$ cat src/rtl/stepper_pkg.sv
// Shared types and constants for the step/dir receive path.
package stepper_pkg;

   typedef enum logic [1:0] {
      IDLE_LOW = 2'd0,
      HIGH     = 2'd1,
      COMMIT   = 2'd2
   } dec_state_t;

   localparam int FLT_GLITCH  = 0;
   localparam int FLT_DIR_CHG = 1;

   localparam int POS_W = 24;
   localparam int PER_W = 21;

endpackage

$ cat src/rtl/sync_ff.sv
// N-stage flip-flop synchroniser for one asynchronous input bit, reset to 0.
module sync_ff #(
   parameter int N = 2
) (
   input  logic clk,
   input  logic rst_n,
   input  logic d,
   output logic q
);

   logic [N-1:0] r_sync;

   always_ff @(posedge clk or negedge rst_n) begin
      if (!rst_n) r_sync <= '0;
      else        r_sync <= {r_sync[N-2:0], d};
   end

   assign q = r_sync[N-1];

endmodule

$ cat src/rtl/step_dir_decoder.sv
// Step/dir receiver: synchronises, rejects glitches, tracks position and step period.
// Optional period/speed tracking is built only when STEP_DEC_PERIOD_EN is defined.
module step_dir_decoder
   import stepper_pkg::*;
#(
   parameter int POS_W       = stepper_pkg::POS_W,
   parameter int PER_W       = stepper_pkg::PER_W,
   parameter int SYNC_STAGES = 2,
   parameter int MIN_HIGH    = 25,
   parameter int TIMEOUT     = 2_000_000
) (
   input  logic             clk,
   input  logic             reset,
   input  logic             step_in,
   input  logic             dir_in,
   input  logic             clear,
   input  logic             fault_clr,
   output logic [POS_W-1:0] position,
   output logic [PER_W-1:0] period,
   output logic             period_valid,
   output logic             moving,
   output logic             step_seen,
   output logic [1:0]       fault,
   output dec_state_t       o_dbg_state
);

   localparam int HW = $clog2(MIN_HIGH + 1);
   localparam int FW = $clog2(SYNC_STAGES + 1);

   logic             w_s_step, w_s_dir;
   dec_state_t       r_state, w_next;
   logic             w_rise, w_start;
   logic [1:0]       w_flt_set;
   logic             r_dir_lat;
   logic [HW-1:0]    r_hcnt;
   logic [FW-1:0]    r_fill;
   logic             r_armed;
   logic [POS_W-1:0] r_position;
   logic             r_step_seen;
   logic [1:0]       r_fault;

   sync_ff #(.N(SYNC_STAGES)) u_sync_step (.clk(clk), .rst_n(reset), .d(step_in), .q(w_s_step));
   sync_ff #(.N(SYNC_STAGES)) u_sync_dir  (.clk(clk), .rst_n(reset), .d(dir_in),  .q(w_s_dir));

   // A pulse already high when the synchroniser refills after reset is ignored until it falls.
   assign w_rise = w_s_step & r_armed;

   always_comb begin
      w_next    = r_state;
      w_start   = 1'b0;
      w_flt_set = 2'b00;
      case (r_state)
         IDLE_LOW: begin
            if (w_rise) begin
               w_next  = HIGH;
               w_start = 1'b1;
            end
         end
         HIGH: begin
            // The high cycle seen in IDLE_LOW counts, so hcnt lags the width by one.
            if (!w_s_step) begin
               if (r_hcnt >= HW'(MIN_HIGH - 1)) begin
                  w_next = COMMIT;
               end else begin
                  w_next                = IDLE_LOW;
                  w_flt_set[FLT_GLITCH] = 1'b1;
               end
            end else if (w_s_dir != r_dir_lat) begin
               w_flt_set[FLT_DIR_CHG] = 1'b1;
            end
         end
         COMMIT: begin
            if (w_rise) begin
               w_next  = HIGH;
               w_start = 1'b1;
            end else begin
               w_next = IDLE_LOW;
            end
         end
         default: w_next = IDLE_LOW;
      endcase
   end

   always_ff @(posedge clk or negedge reset) begin
      if (!reset) begin
         r_state     <= IDLE_LOW;
         r_dir_lat   <= 1'b0;
         r_hcnt      <= '0;
         r_fill      <= '0;
         r_armed     <= 1'b0;
         r_position  <= '0;
         r_step_seen <= 1'b0;
         r_fault     <= 2'b00;
      end else begin
         r_state <= w_next;
         if (r_fill != FW'(SYNC_STAGES)) r_fill  <= r_fill + FW'(1);
         else if (!w_s_step)             r_armed <= 1'b1;
         if (w_start) begin
            r_dir_lat <= w_s_dir;
            r_hcnt    <= '0;
         end else if (r_state == HIGH && r_hcnt != HW'(MIN_HIGH)) begin
            r_hcnt <= r_hcnt + HW'(1);
         end
         r_step_seen <= (r_state == COMMIT);
         if (clear)                  r_position <= '0;
         else if (r_state == COMMIT) r_position <= r_dir_lat ? r_position - POS_W'(1)
                                                             : r_position + POS_W'(1);
         r_fault <= (fault_clr ? 2'b00 : r_fault) | w_flt_set;
      end
   end

   assign position    = r_position;
   assign step_seen   = r_step_seen;
   assign fault       = r_fault;
   assign o_dbg_state = r_state;

`ifdef STEP_DEC_PERIOD_EN
   localparam logic [PER_W-1:0] TMO = PER_W'(TIMEOUT);

   logic [PER_W-1:0] r_pcnt, r_period;
   logic             r_valid, r_moving, r_prev;

   // r_prev marks that a step has been seen since reset or the last timeout.
   always_ff @(posedge clk or negedge reset) begin
      if (!reset) begin
         r_pcnt   <= TMO;
         r_period <= '0;
         r_valid  <= 1'b0;
         r_moving <= 1'b0;
         r_prev   <= 1'b0;
      end else if (r_state == COMMIT) begin
         r_pcnt   <= '0;
         r_moving <= 1'b1;
         r_prev   <= 1'b1;
         if (r_pcnt < TMO && r_prev) begin
            r_period <= r_pcnt + PER_W'(1);
            r_valid  <= 1'b1;
         end
      end else if (r_pcnt != TMO) begin
         r_pcnt <= r_pcnt + PER_W'(1);
         if (r_pcnt == TMO - PER_W'(1)) begin
            r_valid  <= 1'b0;
            r_moving <= 1'b0;
            r_prev   <= 1'b0;
         end
      end
   end

   assign period       = r_period;
   assign period_valid = r_valid;
   assign moving       = r_moving;
`else
   assign period       = '0;
   assign period_valid = 1'b0;
   assign moving       = 1'b0;
`endif

endmodule

$ cat config.mk
export PLATFORM = asap7
export DESIGN_NAME = step_dir_decoder
export DESIGN_NICKNAME = d
export VERILOG_FILES = /design/src/rtl/stepper_pkg.sv /design/src/rtl/sync_ff.sv /design/src/rtl/step_dir_decoder.sv
export SDC_FILE = /design/constraint.sdc
export NUM_CORES = 1
export LEC_CHECK = 0
export ABC_CLOCK_PERIOD_IN_PS = 560
export BUFFER_PORTS_ARGS = -buffer_cell BUFx2_ASAP7_75t_R
export CORE_MARGIN = 3
export CORE_UTILIZATION = 30
export CORNER = WC
export DETAILED_ROUTE_END_ITERATION = 6
export GPL_TIMING_DRIVEN = 1
export PLACE_DENSITY = 0.6
export SYNTH_ARGS = -nofsm -noshare
export SYNTH_HDL_FRONTEND = slang
export SYNTH_SLANG_ARGS = --single-unit
$ cat constraint.sdc
# times in ps, capacitances in fF
create_clock -name clk -period 560 [get_ports clk]
set_clock_uncertainty 15 [all_clocks]
set_input_delay 56 -clock clk [delete_from_list [all_inputs] [get_ports clk]]
set_output_delay 56 -clock clk [all_outputs]
set_load 5 [all_outputs]
== Word level (Yosys, flattened, before mapping) ==
Cells that the tools add are included.

* Add/subtract/negate cells: 4
* Order comparisons: 1
* Equal/unequal tests: 7
* Multiplexer cells: 18
* Bitwise gates (word level): 4
* Reduce and logical (&&, ||, !) cells: 7

{| class="wikitable"
|+ Operators with widths
! cell !! number
|-
| 2-to-1 mux 24 bit || 3
|-
| adder 24 x 1 -> 24 bit, second input constant || 1
|-
| subtractor 24 x 1 -> 24 bit, second input constant || 1
|-
| 2-to-1 mux 2 bit || 5
|-
| 2-to-1 mux 5 bit || 2
|-
| 2-to-1 mux 1 bit || 7
|-
| != test 2 bit, second input constant || 3
|-
| one-hot mux 2 bit (3 select lines) || 1
|-
| adder 5 x 1 -> 5 bit, second input constant || 1
|-
| >= comparator 5 bit, second input constant || 1
|-
| != test 5 bit, second input constant || 1
|-
| AND reduction 2 bit || 2
|-
| nonzero test 2 bit || 2
|-
| adder 2 x 1 -> 2 bit, second input constant || 1
|-
| equality test 2 x 1 -> 1 bit, second input constant || 1
|-
| equality test 2 bit, second input constant || 1
|-
| zero test 2 bit || 1
|-
| inverter 1 bit || 2
|-
| bitwise OR 2 bit || 1
|-
| OR reduction 2 bit || 1
|-
| AND 1 bit || 1
|-
| logical AND 1 bit || 1
|-
| != test 1 bit || 1
|}

* Flip-flop bits (word level): 42
* Input port bits: 6
* Output and inout port bits: 52

== Longest topological paths before layout ==
Gate-level depths: netlist (run 1).

* Depth after elaboration: 5
* Mapped depth: 9
* Mapped depth without buffers: 8

== Cells and area by module ==
From an unflattened synthesis (run 1), not the netlist that was laid out.

* Cells, all modules: 425
* Area, all modules: 51.730 um^2

{| class="wikitable"
|+ Modules (own cells, without submodules)
! module !! times used !! cells an instance !! area an instance (um^2) !! seq. area each (um^2)
|-
| step_dir_decoder || 1 || 415 || 49.834 || 14.405
|-
| sync_ff || 2 || 5 || 0.948 || 0.758
|}

== Least setup slack after synthesis (run 1) ==
No wires, ideal clock.

* Path kind: register to register
* From: reg r_dir_lat
* To: reg r_position[10], in the netlist position[10]
* Setup time: 33.9 ps
* Arrival time: 485.4 ps
* Required time: 511.1 ps
* Setup slack: 25.7 ps
* Cell stages (with the launch flop): 9
* Path buffers: 0
* Path through: DFFASRHQNx1 > FAx1 > INVx1 > OR4x1 > AO22x1 > OR3x1 > AO21x1 > XNOR2x2 > AND2x2

* Longest elaborated chain between the ends: 3

{| class="wikitable"
|+ RTL lines
! element !! RTL line !! source
|-
| start: declaration || step_dir_decoder.sv:34 || <nowiki>logic r_dir_lat;</nowiki>
|-
| start signal: assignment || step_dir_decoder.sv:99 || <nowiki>r_dir_lat <= w_s_dir;</nowiki>
|-
| 2-to-1 mux 24 bit (2 in series) || step_dir_decoder.sv:106 || <nowiki>else if (r_state == COMMIT) r_position <= r_dir_lat ? r_position - POS_W'(1)</nowiki>
|-
| 2-to-1 mux 24 bit || step_dir_decoder.sv:105 || <nowiki>if (clear) r_position <= '0;</nowiki>
|-
| end signal: assignment || step_dir_decoder.sv:106 ||
|-
| end: declaration || step_dir_decoder.sv:38 || <nowiki>logic [POS_W-1:0] r_position;</nowiki>
|}

No other way between the ends. The select of a mux whose other input is x is not followed.
A chain may end at the register's enable or synchronous reset.

== Final worst setup path (run 1) ==
* From: reg r_dir_lat
* To: reg r_position[13], in the netlist position[13]

The elaborated chain is that of the path after synthesis.

==> results of run 1 <==
-- cell families after synthesis --
logic type / share of synthesized area [%]
AOI/OAI and AO/OA: 19.62
xor gates and xnor gates: 5.952
adders and majority gates: 0.3930
buffers and inverters: 15.05
DFF: 30.66
other: 0.1684
and+or+nand+nor: 28.16
-- metrics by stage --
step / instances / cell area (um^2)
2_1_floorplan: 473 / 54.69
3_5_place_dp: 568 / 56.34
6_report: 587 / 58.22
4_1_cts: 586 / 58.09
5_1_grt: 587 / 58.22
3_3_place_gp: 568 / 56.34
-- layout by cell type (no fill, tap or decap), types with 2 or more instances in the layout --
cell	count
XOR2x2	3
TIEHIx1	42
TIELOx1	23
AOI21x1	8
AO32x1	2
NAND2x2	2
OR3x1	27
OR5x1	12
AND4x1	13
OA21x2	10
OA211x2	7
OR5x2	2
NAND2x1	27
BUFx6f	4
OR2x2	3
DFFASRHQNx1	42
INVx3	3
OAI22x1	3
OAI21x1	17
AO21x1	24
AND4x2	5
AND3x1	24
OR4x1	7
AND2x2	16
XNOR2x1	3
XNOR2x2	13
BUFx2	65
INVx1	43
AOI211x1	5
NOR2x1	12
BUFx4	5
AO22x1	4
AND5x1	4
-- worst paths after layout --
path | start | end
setup reg to reg | r_dir_lat | position[13]
hold / removal | reset | r_fill[0]
max in group asynchronous | reset | position[15]
min in group clk | fault_clr | fault[1]
hold reg to reg | u_sync_dir.r_sync[0] | u_sync_dir.r_sync[1]
setup / recovery | r_dir_lat | position[13]
-- sequential cells by signal, summed over array words and instances, names as in the netlist --
signal / cells
r_armed: 1
fault: 2
o_dbg_state: 2
r_fill: 2
position: 24
r_dir_lat: 1
r_hcnt: 5
u_sync_dir.r_sync: 2
step_seen: 1
u_sync_step.r_sync: 2
-- area by class of cell --
class / instances / area share [%]
inverters: 46 / 3.581
tie cells: 65 / 4.884
clock inverters: 3 / 0.8765
clock buffers: 5 / 0.8765
flip-flops and latches: 42 / 27.35
multi-input cells: 262 / 48.38
well taps: 94 / 4.708
repair buffers: 70 / 9.341
-- critical path: stages, from the launching register on --
cell and delay [ps]:
DFFASRHQNx1 115, BUFx6f 44, INVx3 24, BUFx5 60, NAND2x2 25, AO222x2 74
AND2x2 39, XNOR2x1 33, OA211x2 54, AOI21x1 20
-- where the power goes --
group / switching (W) / internal, W
combinational: 0.0000420 / 0.0000293
clock: 0.0000281 / 0.0000155
sequential: 0.00000401 / 0.0000481
total: 0.0000741 / 0.0000929
-- per-layer routing --
metal / part of all wire [%] / vias up
M5: 2.0 / 0
M1: - / 1492
M2: 37 / 2185
M6: 0 / 0
M4: 12 / 31
M7: 0 / -
M3: 48 / 224
-- cell usage after synthesis, types with 2 or more instances --
master | n | area, um^2
AND2x2 | 16 | 1.400
AND3x1 | 24 | 2.100
AND4x1 | 13 | 1.327
AND4x2 | 5 | 0.5832
AND5x1 | 4 | 0.4666
AO21x1 | 24 | 2.100
AO22x1 | 4 | 0.5249
AO32x1 | 2 | 0.2333
AOI211x1 | 5 | 0.8748
AOI21x1 | 8 | 0.9331
BUFx12f | 2 | 0.5249
BUFx2 | 38 | 2.770
BUFx3 | 3 | 0.2624
BUFx6f | 11 | 1.604
BUFx8 | 2 | 0.3499
DFFASRHQNx1 | 42 | 15.92
INVx1 | 43 | 1.881
INVx3 | 2 | 0.1458
NAND2x1 | 28 | 2.449
NOR2x1 | 12 | 1.050
OA211x2 | 7 | 0.8165
OA21x2 | 10 | 1.021
OAI21x1 | 17 | 1.983
OAI22x1 | 3 | 0.4374
OR2x2 | 3 | 0.2624
OR3x1 | 27 | 2.362
OR4x1 | 7 | 0.7144
OR5x1 | 12 | 1.400
OR5x2 | 2 | 0.2624
XNOR2x1 | 3 | 0.5249
XNOR2x2 | 13 | 2.085
XOR2x2 | 3 | 0.4811
-- timing repair --
| action | 4_1_cts | 5_1_grt |
|---|---|---|
| hold endpoints to repair | 31 | 1 |
| hold buffers | 10 | 1 |
| gates resized for setup | 0 | 1 |
| endpoints found under the setup margin | 0 | 2 |
| setup buffers | 0 | 0 |
==> metrics, run 1 <==
clock buffer depth 2; Fin Hold WS 0.06936 ps; area of the multi-input gates 28.17 um^2; final slew viol count 0; fmax 1.869 GHz; setup slack after layout 25.05 ps; total routed wirelength 1224 um; Final Util 34.96%; crit start category flip-flop; drt wl/cell 2.085 um; Max IR drop VDD 0.9660 mV; Pre-Repair DR Iteration Count 4; clk slew on worst S/H paths 44 ps; GRT overflow 0; Yosys Warn Count 1; Synth Flop Type DFFASRHQNx1; M2 Wirelength 457 um; share of layout cells above drive strength 1 29.82%; Final ANT Viol Nets 0; Design Power 0.0001677 W; initial core utilization 31.19%; core area 166.5 um^2; RSZ-0062 raised after global routing no; number of core rows 47; die width 19.16 um; Max-cap violations 0; M3 WL post-DR 589 um; CTS tree done; syn avg cell area 0.1267 um^2; Leak 691.9 nW; reg2reg setup slack 25 ps; CTS buffer count 5; min Tclk post-route 534.9 ps; H-tree levels 2; Sink Count 42; Slew Limit Headroom 43.77%; vias in the first global route 3643; GR peak layer M2; clk root buf BUFx4; number of antenna cells inserted 0; outcome completed; M4 usage 2.283%; Worst setup EP type flip-flop; M2 Use GR 8.526%; vias 3932; Fin. Hold Viols 0; hold crit path type input pin to asynchronous set/reset pin; Worst Tran Pin Value 179.9 ps; Power per Cell Area 2881 nW/um^2; largest net degree at the start of global routing 37; GR Layer Usage M3 7.794%; GRT Util Overall 3.967%; drt drc 0; IO buf count 34; dpl ws 22.41 ps; Die Span Y 19.16 um; Worst Path Required 602 ps; setup tns final 0 ps; Final Setup Violations 0; Post-Synthesis Cell Area 51.93 um^2; vias per cell 6.698; Post-synth ARST share 100.0%; worst-skew pair later-pin latency 87 ps; critical path arrival 577 ps; sequential area share after synthesis 30.66%; Final Cycle Share 95.53%; post-DP HPWL 964 um; filler cell count in the final layout 862; Crit Path Max Fanout 20; global-route wire length before repair 1891 um; M4 WL post-DR 152 um; Starting DRT DRC Count 102; Crit Path Category flip-flop to flip-flop; gpl congestion 0.5342; area grow syn2layout 12.10%; Die ar. 367.0 um^2; number of nets in the finished design 499; I/O pins 58; Post-Synthesis Cells 410; post-synth cell types 47; Seq cells post-synth 42; FF/Latch Area 15.92 um^2; Worst R2R Path Depth 9
Power figures use the tool's default switching activity.
==> run 2, diff against run 1 <==
- RECOVER_POWER: not set -> 100
==> run 2 against run 1 <==
Effect of this change:
- the run now ends with negative hold slack unresolved
- hold slack got worse by 0.090 ps
- sequential power about the same
- die area is the same
- sequential share of layout area up 0.055 points
- critical path depth is the same
- first-iteration DRC count shrank 29%
- fmax about the same
- clock power is essentially flat
- wire length increased by 0.25%
- register-to-register slack hardly changed
- power fell by 0.19%
- global-route usage did not move
- highest routed layer unchanged
==> metrics, run 2 (synthesis results as in run 1) <==
global-route wire length before repair 1891 um (unchanged); initial core utilization 31.19% (unchanged); clk root buf BUFx4; H-tree levels 2 (unchanged); final instance area 58.10 um^2 (-0.20%); Worst Path Required 609 ps (+7 ps); logic gate share of total power 42.9% (about the same); Final ANT Viol Nets 0 (unchanged); Max-cap violations 0 (unchanged); Crit Path Category flip-flop to flip-flop; drt wl/cell 2.090 um (+0.25%); Final Cycle Share 95.58% (about the same); hold crit path type input pin to asynchronous set/reset pin; core area 166.5 um^2 (unchanged); crit start category flip-flop; post-DP HPWL 964 um (unchanged); Leak 687.0 nW (-0.72%); total routed wirelength 1227 um (+0.25%); critical path arrival 585 ps (+7 ps); Design Power 0.0001674 W (-0.19%); Sink Count 42 (unchanged); Fin. Hold Viols 1 (+1); outcome finished with violations; final slew viol count 0 (unchanged); CP bufs+invs 2 (-1); crit path cell chain BUFx6f, BUFx6f, AO21x1, AO21x1, OA22x2, OA31x2, XNOR2x2, OAI21x1, AND3x1; GRT overflow 0 (unchanged); post-placement cell count 568 (unchanged); FF/Latch Area 15.92 um^2 (unchanged); IO buf count 34 (unchanged); violated checks negative hold slack; Worst setup EP type flip-flop; filler cell count in the final layout 866 (+0.46%); min Tclk post-route 535.3 ps (+0.3019 ps); Die ar. 367.0 um^2 (unchanged); number of antenna cells inserted 0 (unchanged); Slowest cell on crit path DFFASRHQNx1; Fin Hold WS -0.02079 ps (-0.09015 ps); internal power 0.00009286 W (about the same); setup tns final 0 ps (unchanged); worst-skew pair later-pin latency 87 ps (about the same); most common cell after layout, fill and taps aside BUFx2; largest net degree at the start of global routing 37 (unchanged); Net Sw Power 0.00007383 W (-0.33%); number of core rows 47 (unchanged); commonest cells after routing, fill and taps aside BUFx2, INVx1, DFFASRHQNx1, TIEHIx1; vias per cell 6.734 (+0.53%); Crit Path Max Fanout 36 (+80%); number of nets in the finished design 499 (unchanged); Max IR drop VDD 0.9652 mV (about the same); clock buffer depth 2 (unchanged); clock share of power 26.0% (about the same); clk slew on worst S/H paths 43 ps (about the same); Flop pwr share 31.1% (about the same); dpl ws 22.41 ps (unchanged); GRT Util Overall 3.967% (unchanged); Slew Limit Headroom 43.10% (-0.66 points); Pre-Repair DR Iteration Count 4 (unchanged); RSZ-0062 raised after global routing no; net switching share of the total power 44.11% (-0.061 points); fmax 1.868 GHz (about the same); share of layout cells above drive strength 1 29.41% (-0.41 points); number of flip-flops in the largest register 24 (unchanged); CTS tree done; vias 3953 (+0.53%); area of the multi-input gates 28.17 um^2 (unchanged); I/O pins 58 (unchanged); area grow syn2layout 11.88%; die width 19.16 um (unchanged); CP max stage delay 108 ps (-7 ps); drt drc 0 (unchanged); Worst Tran Pin Value 182.1 ps (+2.128 ps); setup slack after layout 24.75 ps (-0.3019 ps); vias in the first global route 3643 (unchanged); cell family with most CP delay compound AO/OA/AOI/OAI gates; CTS buffer count 5 (unchanged); non-filler cells, final 587 (unchanged); Power per Cell Area 2881 nW/um^2 (about the same); Starting DRT DRC Count 72 (-29%); Final Setup Violations 0 (unchanged); Die Span Y 19.16 um (unchanged); gpl congestion 0.5342 (unchanged); placed cell area 56.34 um^2 (unchanged)
[run 2: cell types whose count changed in the layout (fill, tap and decap cells not counted)]
cell	previous run	this run
INVx3	3	2
BUFx2	65	66
BUFx6f	4	3
INVx2	1	0
INVx1	43	45
[run 2: power groups by stage]
| stage | clock (W) | sequential [W] | combinational, W |
|---|---|---|---|
| after floorplan | 0 | 0.0000532 | 0.0000697 |
| after global placement | 0 | 0.0000536 | 0.0000697 |
| after detailed placement | 0 | 0.0000536 | 0.0000702 |
| after CTS | 0.0000437 | 0.0000522 | 0.0000713 |
| after global routing | 0.0000460 | 0.0000524 | 0.0000759 |
| final | 0.0000435 | 0.0000521 | 0.0000718 |
[run 2: worst reg2reg max path, stage by stage, from the launching register on]
cell	delay, ps
DFFASRHQNx1	108
BUFx6f	41
BUFx6f	50
AO21x1	45
AO21x1	41
OA22x2	46
OA31x2	48
XNOR2x2	58
OAI21x1	19
AND3x1	42
[run 2: repair_timing]
item                                    CTS  global route
endpoints found under the setup margin    0             2
resized for setup                         0             1
hold endpoints to repair                 31             1
hold buffers                             10             1
setup buffers                             0             0
[run 2: metrics by stage]
step           utilization, %  hold WS (ps)
3_5_place_dp            33.83         47.96
5_1_grt                 34.89         3.086
4_1_cts                 34.88         1.274
3_3_place_gp            33.83         47.94
6_report                34.89      -0.02079
2_1_floorplan               -         12.75
[run 2: final timing paths]
kind / from / end / slack [ps] / cells past startpoint
min in group clk: fault_clr / fault[1] / 9 / 4
min reg2reg: u_sync_dir.r_sync[0] / u_sync_dir.r_sync[1] / 54 / 1
min: reset / r_fill[0] / -0.02 / 2
max in group asynchronous: reset / position[14] / 378 / 3
max: r_dir_lat / position[15] / 25 / 9
max reg2reg: r_dir_lat / position[15] / 25 / 9
[run 2: cell type report]
cell class	instances	area share (%)
Tie cell	65	4.893
Timing Repair Buffer	70	9.235
Inverter	46	3.513
Clock buffer	5	0.8783
Multi-Input combinational cell	262	48.48
Clock inverter	3	0.8783
Sequential cell	42	27.40
Tap cell	94	4.718
[run 2: routing by layer]
| metal | up-vias | wire length (um) | GRT usage (%) |
|---|---|---|---|
| M7 | - | 0 | 0 |
| M6 | 0 | 0 | 0 |
| M3 | 211 | 591 | 7.794 |
| M2 | 2219 | 464 | 8.526 |
| M5 | 0 | 25 | 0.6523 |
| M4 | 31 | 146 | 2.283 |
| M1 | 1492 | - | - |
==> run 3, diff against run 2 <==
- CORE_MARGIN: 3 -> 1
- RECOVER_POWER: 100 -> 25
==> run 3 against run 2 <==
Effect of this change:
- the flow now finishes without violations
- via count increased by 0.61%
- utilization decreased by 0.66 points
- power barely moved
- wire length decreased by 8.6%
- die area decreased by 37%
- clock power decreased by 2%
- non-clock buffer count up 5
- cell area grew 0.20%
- final cell count rose by 1.2%
- fmax decreased by 1.7%
- critical path depth is 1 lower
- highest routed layer unchanged
==> metrics, run 3 (synthesis results as in run 1) <==
Final ANT Viol Nets 0 (unchanged); Sink Count 42 (unchanged); drt wl/cell 1.887 um (-9.7%); clock buffer depth 2 (unchanged); vias 3977 (+0.61%); M4 WL post-DR 99 um (-32%); Slew Limit Headroom 27.32% (-16 points); Power per Cell Area 2874 nW/um^2 (-0.25%); CP bufs+invs 1 (-1); Max IR drop VDD 0.9949 mV (+3.1%); min Tclk post-route 544.7 ps (+9.412 ps); max layer used M5; vias per cell 6.695 (-0.58%); Fin. Hold Viols 0 (-1); cell family with most CP delay simple AND/OR/NAND/NOR gates; IO buf count 34 (unchanged); CTS tree done; number of nets in the finished design 504 (+1.0%); Slowest cell on crit path DFFASRHQNx1; crit start category flip-flop; M2 Wirelength 461 um (-0.65%); Crit Path Category flip-flop to flip-flop; total routed wirelength 1121 um (-8.6%); core area 170.1 um^2 (+2.1%); M3 WL post-DR 539 um (-8.8%); final slew viol count 0 (unchanged); hold crit path type input pin to flip-flop; number of antenna cells inserted 0 (unchanged); largest net degree at the start of global routing 36 (-2.7%); CTS buffer count 5 (unchanged); GRT overflow 0 (unchanged); Die Span Y 15.16 um (-21%); Worst Tran Pin Value 232.6 ps (+50.52 ps); initial core utilization 30.54% (-0.65 points); GRT Util Overall 5.953% (+2.0 points); worst-skew pair later-pin latency 86 ps (about the same); CP max stage delay 115 ps (+7 ps); I/O pins 58 (unchanged); Starting DRT DRC Count 70 (-2.8%); clk root buf BUFx4; drt drc 0 (unchanged); area grow syn2layout 12.10%; fmax 1.836 GHz (-1.7%); Pre-Repair DR Iteration Count 4 (unchanged); RSZ-0062 raised after global routing no; Die ar. 229.7 um^2 (-37%); H-tree levels 2 (unchanged); most common cell after layout, fill and taps aside BUFx2; Final Cycle Share 97.26% (+1.7 points); gpl congestion 0.5324 (-0.34%); Final Util 34.23% (-0.66 points); die width 15.16 um (-21%); Worst Path Required 604 ps (-6 ps); share of layout cells above drive strength 1 30.52% (+1.1 points); setup tns final 0 ps (unchanged); Hold Path Cell Cnt 3; Crit. path cell count 8 (-1); global-route wire length before repair 1797 um (-5.0%); Crit Path Max Fanout 4 (-89%); number of flip-flops in the largest register 24 (unchanged); Max-cap violations 0 (unchanged); Worst R2R Path Depth 8 (-1); outcome completed; critical path arrival 588 ps (+4 ps); vias in the first global route 3657 (+0.38%); post-DP HPWL 841.9 um (-13%); Leak 691.8 nW (+0.70%); commonest cells after routing, fill and taps aside BUFx2, INVx1, DFFASRHQNx1, TIEHIx1, NAND2x1; number of core rows 48 (+2.1%); Worst setup EP type flip-flop; crit path cell chain BUFx2, OR4x1, AO21x1, AO222x2, AOI211x1, OR3x1, AND4x1, OR3x2; clk slew on worst S/H paths 42 ps (-2 ps); Final Setup Violations 0 (unchanged)
==> run 3: where the power goes <==
| part | internal, W | switching (W) | total, W |
|---|---|---|---|
| combinational | 0.0000296 | 0.0000425 | 0.0000727 |
| clock | 0.0000155 | 0.0000272 | 0.0000427 |
| sequential | 0.0000481 | 0.00000374 | 0.0000520 |
| total | 0.0000932 | 0.0000734 | 0.000167 |
==> run 3: path summary, 6_finish.rpt <==
check                                      from                    to  slack [ps]
max                                 position[0]          position[21]          15
min                                       clear           position[9]           7
min reg2reg                u_sync_dir.r_sync[0]  u_sync_dir.r_sync[1]          48
min in group asynchronous                 reset             r_fill[1]          17
max reg2reg                         position[0]          position[21]          15
max in group asynchronous                 reset          position[11]         369
==> run 3: timing repair <==
item,in CTS,in global routing
endpoints found under the hold margin,38,1
endpoints found under the setup margin,1,7
hold buffers,9,1
setup buffers,0,6
gates resized for setup,1,3
pin swaps,0,2
gates cloned,0,0
==> run 3: area by class of cell <==
type / count / area, um^2
clock inverter: 3 / 0.3062
fill: 855 / 111.8
tap: 96 / 2.799
clock buffer: 5 / 0.5103
tie: 65 / 2.843
timing repair buffer: 75 / 5.628
sequential: 42 / 15.92
inverter: 46 / 2.085
multi-input combinational: 262 / 28.12
==> run 3: worst register-to-register path, stage by stage, from the launching register on <==
cell and delay, ps:
DFFASRHQNx1 115, BUFx2 49, OR4x1 60, AO21x1 40, AO222x2 78, AOI211x1 49
OR3x1 41, AND4x1 44, OR3x2 26
==> run 3: per-stage QoR <==
| step | total power, W | instances | hold WS (ps) | setup slack [ps] | cell area [um^2] |
|---|---|---|---|---|---|
| after global placement | 0.0001214 | 570 | 47.89 | 14.90 | 56.10 |
| after global routing | 0.0001747 | 594 | 3.541 | 1.490 | 58.22 |
| after floorplan | 0.0001228 | 473 | 12.75 | 25.68 | 54.69 |
| final | 0.0001673 | 594 | 7.227 | 15.34 | 58.22 |
| after CTS | 0.0001652 | 587 | 1.147 | 4.403 | 57.59 |
| after detailed placement | 0.0001220 | 570 | 47.88 | 0.7183 | 56.10 |
==> run 3: per-layer routing <==
metal	track usage, %	vias to the layer above
M7	0	-
M5	1.131	0
M4	2.018	28
M2	14.18	2254
M3	11.64	193
M6	0	0
M1	-	1502
